File: src/rtl/uart_pkg.sv
// Shared UART definitions: frame state encoding and 8N1 frame geometry,
// common to the transmitter and receiver.
package uart_pkg;

  typedef enum logic [1:0] {
    IDLE  = 2'd0,
    START = 2'd1,
    DATA  = 2'd2,
    STOP  = 2'd3
  } uartState_t;

  localparam int DATA_BITS  = 8;
  localparam int STOP_BITS  = 1;
  localparam int FRAME_BITS = 1 + DATA_BITS + STOP_BITS;

endpackage

File: src/rtl/uart_baud_tick.sv
// Bit-period timer: emits a one-clock tick on the last clock of every DIV-clock
// period; a synchronous clear restarts the period from zero.
module uart_baud_tick #(
  parameter int DIV = 1250
) (
  input  logic clk,
  input  logic rstN,
  input  logic clear,
  output logic tick
);

  localparam int CW = (DIV < 2) ? 1 : $clog2(DIV);
  localparam logic [CW-1:0] LAST = CW'(DIV - 1);

  if (DIV < 2) begin : genDivCheck
    $error("uart_baud_tick: DIV must be at least 2");
  end

  logic [CW-1:0] cnt;

  // NOTE: sequential state is written with non-blocking assignments so every
  // register in the design samples the values from before the clock edge.
  always_ff @(posedge clk or negedge rstN) begin
    if (!rstN) begin
      cnt <= '0;
    end else if (clear || cnt == LAST) begin
      cnt <= '0;
    end else begin
      cnt <= cnt + CW'(1);
    end
  end

  assign tick = (cnt == LAST);

endmodule

File: src/rtl/uart_tx8.sv
// 8N1 UART transmitter: latches a byte on request and shifts it out LSB first
// between a start and a stop bit, each bit lasting CLOCK_RATE/BAUD_RATE clocks.
module uart_tx8
  import uart_pkg::*;
#(
  parameter int CLOCK_RATE = 12000000,
  parameter int BAUD_RATE  = 9600
) (
  input  logic       clk,
  input  logic       rstN,
  input  logic       txEn,
  input  logic       txStart,
  input  logic [7:0] txIn,
  output logic       txOut,
  output logic       txBusy,
  output logic       txDone
);

  localparam int DIV      = CLOCK_RATE / BAUD_RATE;
  localparam int IW       = $clog2(DATA_BITS);
  localparam int LAST_BIT = DATA_BITS - 1;

  uartState_t             state;
  logic [DATA_BITS-1:0]   shiftReg;
  logic [IW-1:0]          bitIdx;
  logic                   baudTick;
  logic                   baudClear;

  // The timer is held clear in IDLE, and every other state change happens on
  // a tick, where the timer wraps to zero, so each state starts a full period.
  assign baudClear = (state == IDLE);

  uart_baud_tick #(
    .DIV (DIV)
  ) uBaud (
    .clk   (clk),
    .rstN  (rstN),
    .clear (baudClear),
    .tick  (baudTick)
  );

  // txOut, txBusy and txDone are all registers so the line never glitches.
  always_ff @(posedge clk or negedge rstN) begin
    if (!rstN) begin
      state    <= IDLE;
      shiftReg <= '0;
      bitIdx   <= '0;
      txOut    <= 1'b1;
      txBusy   <= 1'b0;
      txDone   <= 1'b0;
    end else begin
      txDone <= 1'b0;
      unique case (state)
        IDLE: begin
          if (txEn && txStart) begin
            shiftReg <= txIn;
            bitIdx   <= '0;
            txOut    <= 1'b0;
            txBusy   <= 1'b1;
            state    <= START;
          end
        end
        START: begin
          if (baudTick) begin
            txOut    <= shiftReg[0];
            shiftReg <= shiftReg >> 1;
            bitIdx   <= '0;
            state    <= DATA;
          end
        end
        DATA: begin
          if (baudTick) begin
            if (bitIdx == IW'(LAST_BIT)) begin
              txOut <= 1'b1;
              state <= STOP;
            end else begin
              txOut    <= shiftReg[0];
              shiftReg <= shiftReg >> 1;
              bitIdx   <= bitIdx + IW'(1);
            end
          end
        end
        STOP: begin
          if (baudTick) begin
            txBusy <= 1'b0;
            txDone <= 1'b1;
            state  <= IDLE;
          end
        end
      endcase
    end
  end

endmodule

File: config.mk
export PLATFORM = asap7
export DESIGN_NAME = uart_tx8
export DESIGN_NICKNAME = d
export VERILOG_FILES = /design/src/rtl/uart_pkg.sv /design/src/rtl/uart_baud_tick.sv /design/src/rtl/uart_tx8.sv
export SDC_FILE = /design/constraint.sdc
export NUM_CORES = 1
export LEC_CHECK = 0
export ABC_CLOCK_PERIOD_IN_PS = 180
export BUFFER_PORTS_ARGS = -buffer_cell BUFx3_ASAP7_75t_R
export CAP_MARGIN = 10
export CORE_MARGIN = 1
export CORE_UTILIZATION = 53
export CORNER = BC
export DETAILED_ROUTE_END_ITERATION = 10
export PLACE_DENSITY = 0.8
export SETUP_SLACK_MARGIN = 20.0
export SLEW_MARGIN = 20
export SYNTH_ARGS = -nofsm -noshare
export SYNTH_HDL_FRONTEND = slang
export SYNTH_SLANG_ARGS = --single-unit
File: constraint.sdc
# times in ps, capacitances in fF
create_clock -name clk -period 180 [get_ports clk]
set_input_delay 27 -clock clk [delete_from_list [all_inputs] [get_ports clk]]
set_output_delay 27 -clock clk [all_outputs]
set_load 2 [all_outputs]
# Yosys cells after proc, flatten, opt, wreduce, memory -nomap -nowiden
# Index checks and enable logic that the tools add are counted.
# word_totals
regBits	27
in_bits	12
output_inout_bits	3
wordCells	56
# classes
n_addsub	2
eq_ne	11
mux	27
reduce_logical	9
# ops
op	n
$mux W8	4
$pmux W8 S3	1
$mux W3	4
$ne A2 B2 Y1 const B	6
$add A11 B1 Y11 const B	1
$eq A11 B11 Y1 const B	1
$mux W11	1
$mux W2	5
$reduce_and A5 Y1	2
$pmux W3 S3	1
$mux W1	8
$pmux W2 S4	1
$eq A2 B2 Y1 const B	2
$reduce_and A4 Y1	1
$add A3 B1 Y3 const B	1
$eq A3 B3 Y1 const B	1
$pmux W1 S3	1
$reduce_and A3 Y1	1
$reduce_bool A3 Y1	1
$eq A2 B1 Y1 const B	1
$logic_not A2 Y1	1
$pmux W1 S2	1
$reduce_bool A2 Y1	1
$logic_and A1 B1 Y1	1
$logic_or A1 B1 Y1	1

# Longest topological paths before layout
# depth
ltp_word	4
ltp_mapped	7
depth_no_buf	5

# Hierarchy
# Synthesis repeated with hierarchy kept, for this count alone.
# hier_totals
hier_cells	144
area_unflattened_um2	21.360
# by_module_without_submodules
mod	instances	cells_per_inst	area_each_um2	seq_area_each_um2
uart_tx8	1	95	13.384	6.065
uart_baud_tick	1	49	7.975	4.170

# Least setup slack after synthesis
# OpenSTA, ideal clock, no wires.
# synth_path
kind	flip-flop to flip-flop
start	reg uBaud.cnt[0]
end	reg uBaud.cnt[10]
setup_time_ps	14.6
arrival_time_ps	188.9
setup_slack_ps	-23.5
path_stages_with_launch	6
period_less_slack_ps	203.5
path_cell_list	DFFASRHQNx1 OR5x1 OR4x2 OR3x2 XNOR2x1 AND2x4
# synth_via
elab_chain_len	3
word_cells_on_any_way	4
cone_classes	add/sub (1); eq/ne (1); mux (1); reduce/logical (1)
# synth_lines
element	line_no	rtl
start, declared	uart_baud_tick.sv:19	logic [CW-1:0] cnt;
start signal, assigned	uart_baud_tick.sv:29	cnt <= cnt + CW'(1);
parallel branches: the longest is 2 deep, another holds $add A11 B1 Y11	-	
$mux W11 (*)	uart_baud_tick.sv:26	end else if (clear || cnt == LAST) begin
# Every way passes the cells marked *.
# A chain may end at the register's enable or synchronous reset.

# Worst setup path in the final report
# layout_path
start	reg state[1]
end	reg shiftReg[3]
# layout_via
elab_chain_len	3
word_cells_on_any_way	10
cone_classes	eq/ne (6); mux (1); reduce/logical (3)
# layout_lines
element	line_no	rtl
start, declared	uart_tx8.sv:23	uartState_t state;
start signal, assigned	uart_tx8.sv:45	state <= IDLE;
start signal, assigned	uart_tx8.sv:60	state <= START;
start signal, assigned	uart_tx8.sv:68	state <= DATA;
$eq A2 B2 Y1, or another cell as far along	uart_tx8.sv:53	unique case (state)
$ne A2 B2 Y1 (no line) or $reduce_bool A3 Y1 (tied branches)	-	
$reduce_and A5 Y1 (no line)	-	
end signal, assigned	uart_tx8.sv:56	shiftReg <= txIn;
end signal, assigned	uart_tx8.sv:66	shiftReg <= shiftReg >> 1;
end signal, assigned	uart_tx8.sv:78	shiftReg <= shiftReg >> 1;
end, declared	uart_tx8.sv:24	logic [DATA_BITS-1:0] shiftReg;
# Parallel ways exist; a longest one is shown, timed or not.

==> results.md <==
- Remaining design rule violation count: 0
- Area Overhead vs Synth: 36.4%
- Internal power consumption: 0.460 mW
- Drt pass-1 iters: 3
- Unique masters post-synth: 35
- Top-area cell type share of the netlist area: 48.4%
- Proportion of power drawn by the clock network: 14.6%
- Mean instance size in the synthesized netlist: 0.158 µm²
- Logic pwr share: 42.2%
- Post-route clock period utilization: 101%
- Remaining antenna violation count after routing: 0
- Switching power of the nets: 0.225 mW
- Initial core utilization: 54.4%
- Die Outline Area: 69.2 µm²
- Mean routed wirelength per cell: 1.55 µm
- Setup repair after global routing missed its margin: yes
- Leading cell type in the layout, fill and taps excluded: BUFx3_ASAP7_75t_R
- Via density: 6.05
- Worst Hold Depth: 4
- Cell breakdown of the critical path: XOR2x1 -> AND4x1 -> NAND3x2 -> AO21x2 -> BUFx6f -> AOI22x1
- Share of cells above drive strength 1: 43.4%
- Detailed-placement wirelength estimate: 293 µm
- Reg power frac: 43.3%
- Routability-driven placement congestion ratio: 0.484
- Total count of hold-check failures in the final report: 0
- Routed WL: 399 µm
- Final Non-Filler Cells: 258
- Final-report max-slew violation count: 0
- TritonCTS clock tree: done
- Transition time at the pin with the least slew margin: 62.7 ps
- Clock transition at the registers of the reported paths: 36 ps
- Core Area: 38.9 µm²
- Sequential element share of the synthesized area: 48.4%
- Fin crit period: 181 ps
- Congestion Overflow GR: 0
- Fmax: 5520 MHz
- Kind of capture point of the worst setup path: register
- Clock tree skew after final layout: 4.41 ps
- Worst R2R Path Depth: 6
- Chip height: 8.32 µm
- Hold Slack: 11.5 ps
- Clock latency on the worst-skew pair: 39 ps
- Path type of the worst setup path: reg2reg
- Maximum buffer depth of the clock tree: 2
- Flip-flop and latch count after synthesis: 27
- Max-cap check violation count: 0
- Reg2Reg Setup Slack: -1 ps
- Total number of vias: 1,560
- Critical path launch point type: register
- Headroom to the max-slew limit: 80.4%
- Final core utilization: 74.2%
- IO Port Bufs: 14
- Longest individual stage delay on the worst path: 53 ps
- Hold WC Path Type: in2reg
- Cell taking the most area after synthesis: DFFASRHQNx1_ASAP7_75t_R
- Power density cells: 23,700 nW/µm²
- Setup slack after layout: -1.22 ps
- Count of pins on the block boundary: 15
- Core Rows: 23
- Number of setup violations in the final report: 7
- Most frequent cells in the layout: 41 x BUFx3_ASAP7_75t_R, 27 x DFFASRHQNx1_ASAP7_75t_R, 27 x TIEHIx1_ASAP7_75t_R
- CP Max Fanout: 6
- Detailed Route Iter0 Violations: 31
- Die Wd: 8.32 µm
- Clock net sink count: 27
- Violated checks: setup timing
- Setup Slack @ Placement: -1.37 ps
- Data required time at the worst endpoint: 206 ps
- Area of all placed cells without fillers: 28.9 µm²
- Slowest-stage cell, CP: DFFASRHQNx1_ASAP7_75t_R
- Total number of yosys warnings: 1
- Switching power as a share of total power: 32.9%
- Area of placed instances: 27.0 µm²
- Number of buffers added by the clock tree synthesis step: 3
- Pin count of the biggest net entering global routing: 28
- Vias in the first global route: 1,576
- Critical path arrival: 207 ps
- Mapped Area: 21.2 µm²
- Origin of the worst min-delay path: txIn[7]
- Fill count: 180
- Final net count: 225
- Worst vdd rail ir drop: 7.89 mV
- Antenna diode count: 0
- Area contributors post-synth: DFFASRHQNx1_ASAP7_75t_R 48%, AND3x1_ASAP7_75t_R 5.8%, NAND2x1_ASAP7_75t_R 5.8%
- H-tree depth reported by CTS: 1
- Synthesized netlist cell count: 134
- Library cell used as clock root buffer: BUFx2_ASAP7_75t_R
- Worst flop-to-flop path startpoint: state[1]$_DFFE_PN0P_
- Wire length of the first global-routing pass: 675 µm
- Dpl cells: 241
- Hold EP: shiftReg[7]$_DFFE_PN0P_
- Status: finished, violations left
- Global router's overall resource usage: 7.71%
- Worst reg2reg endpoint: shiftReg[3]$_DFFE_PN0P_
- Leak pwr: 18.2 nW
[metrics by stage]
step           power, mW  TNS [ps]
2_1_floorplan      0.470     -79.8
3_3_place_gp       0.551         0
3_5_place_dp       0.557     -4.25
4_1_cts            0.681     -5.04
5_1_grt            0.704     -31.3
6_report           0.685     -6.35
[power groups by stage]
stage | combinational (mW) | sequential, mW | clock, mW
floorplan | 0.149 | 0.320 | 0
global placement | 0.250 | 0.301 | 0
detailed placement | 0.253 | 0.303 | 0
CTS | 0.285 | 0.296 | 0.0996
global route | 0.298 | 0.300 | 0.107
finish | 0.289 | 0.296 | 0.0998
[critical path, delay by kind of cell (launching register included)]
family / cells / cell delay, ps
AOI/OAI and AO/OA: 2 / 35
xor gates and xnor gates: 1 / 21
DFF: 1 / 53
buffers and inverters: 1 / 18
and+or+nand+nor: 2 / 40
[registers in the layout, summed over array words and instances (netlist names)]
signal and count:
uBaud.cnt 11, shiftReg 8, bitIdx 3, state 2, txBusy 1, txDone 1, txOut 1
[Yosys cell counts (all sizes together)]
cell type  instances
AO21               4
XNOR2              3
AO32               1
XOR2               3
TIEHI              1
AOI22              7
OR4                2
NAND3              1
AOI221             1
AO22               1
AND3              14
NOR2               1
OR2                3
BUF                4
OR3                6
OA211              7
OAI21              3
DFFASRHQN         27
AND5               1
OA21               2
OR5                1
AND4               2
NAND2             15
AOI21              4
INV               13
AND2               7
[per-layer routing]
layer | global-route usage, % | vias to the layer above | routed length, µm
M3 | 17.6 | 65 | 223
M1 | - | 592 | -
M2 | 15.7 | 888 | 138
M7 | 0 | - | 0
M6 | 0 | 0 | 0
M4 | 1.46 | 15 | 22
M5 | 2.56 | 0 | 15
[final cells by class]
cell class | instances | area (µm²) | area share, %
Sequential cell | 27 | 10.2 | 35.5
Timing Repair Buffer | 52 | 4.94 | 17.1
Clock buffer | 3 | 0.219 | 0.758
Inverter | 13 | 0.583 | 2.02
Multi-Input combinational cell | 89 | 10.3 | 35.6
Tie cell | 27 | 1.18 | 4.09
Clock inverter | 1 | 0.0875 | 0.303
Tap cell | 46 | 1.34 | 4.65
[cells by family (layout without fill, tap and decap cells)]
kind of cell / after synthesis / after routing / synth area share (%)
other: 1 / 27 / 0.207
AND/OR/NAND/NOR: 53 / 53 / 24.7
flip-flops: 27 / 27 / 48.4
XOR/XNOR: 6 / 6 / 4.69
buffers and inverters: 17 / 69 / 4.76
AO/OA/AOI/OAI: 30 / 30 / 17.3
[worst max-delay path by stage]
stage / from / endpoint / slack [ps] / cells past startpoint
floorplan: uBaud.cnt[1]$_DFF_PN0_ / uBaud.cnt[10]$_DFF_PN0_ / -20 / 5
global placement: state[1]$_DFFE_PN0P_ / shiftReg[1]$_DFFE_PN0P_ / 2 / 6
detailed placement: state[1]$_DFFE_PN0P_ / shiftReg[4]$_DFFE_PN0P_ / -1 / 6
CTS: state[1]$_DFFE_PN0P_ / shiftReg[2]$_DFFE_PN0P_ / -1 / 6
global route: state[0]$_DFFE_PN0P_ / shiftReg[2]$_DFFE_PN0P_ / -5 / 6
finish: state[1]$_DFFE_PN0P_ / shiftReg[3]$_DFFE_PN0P_ / -1 / 6
[timing repair]
action,4_1_cts,5_1_grt
endpoints found under the hold margin,28,8
pin swaps,19,12
gates cloned,1,0
setup buffers,9,0
hold buffers,2,1
resized for setup,9,2
setup endpoints to repair,25,27
No activity file was read; power rests on OpenSTA's default activity.
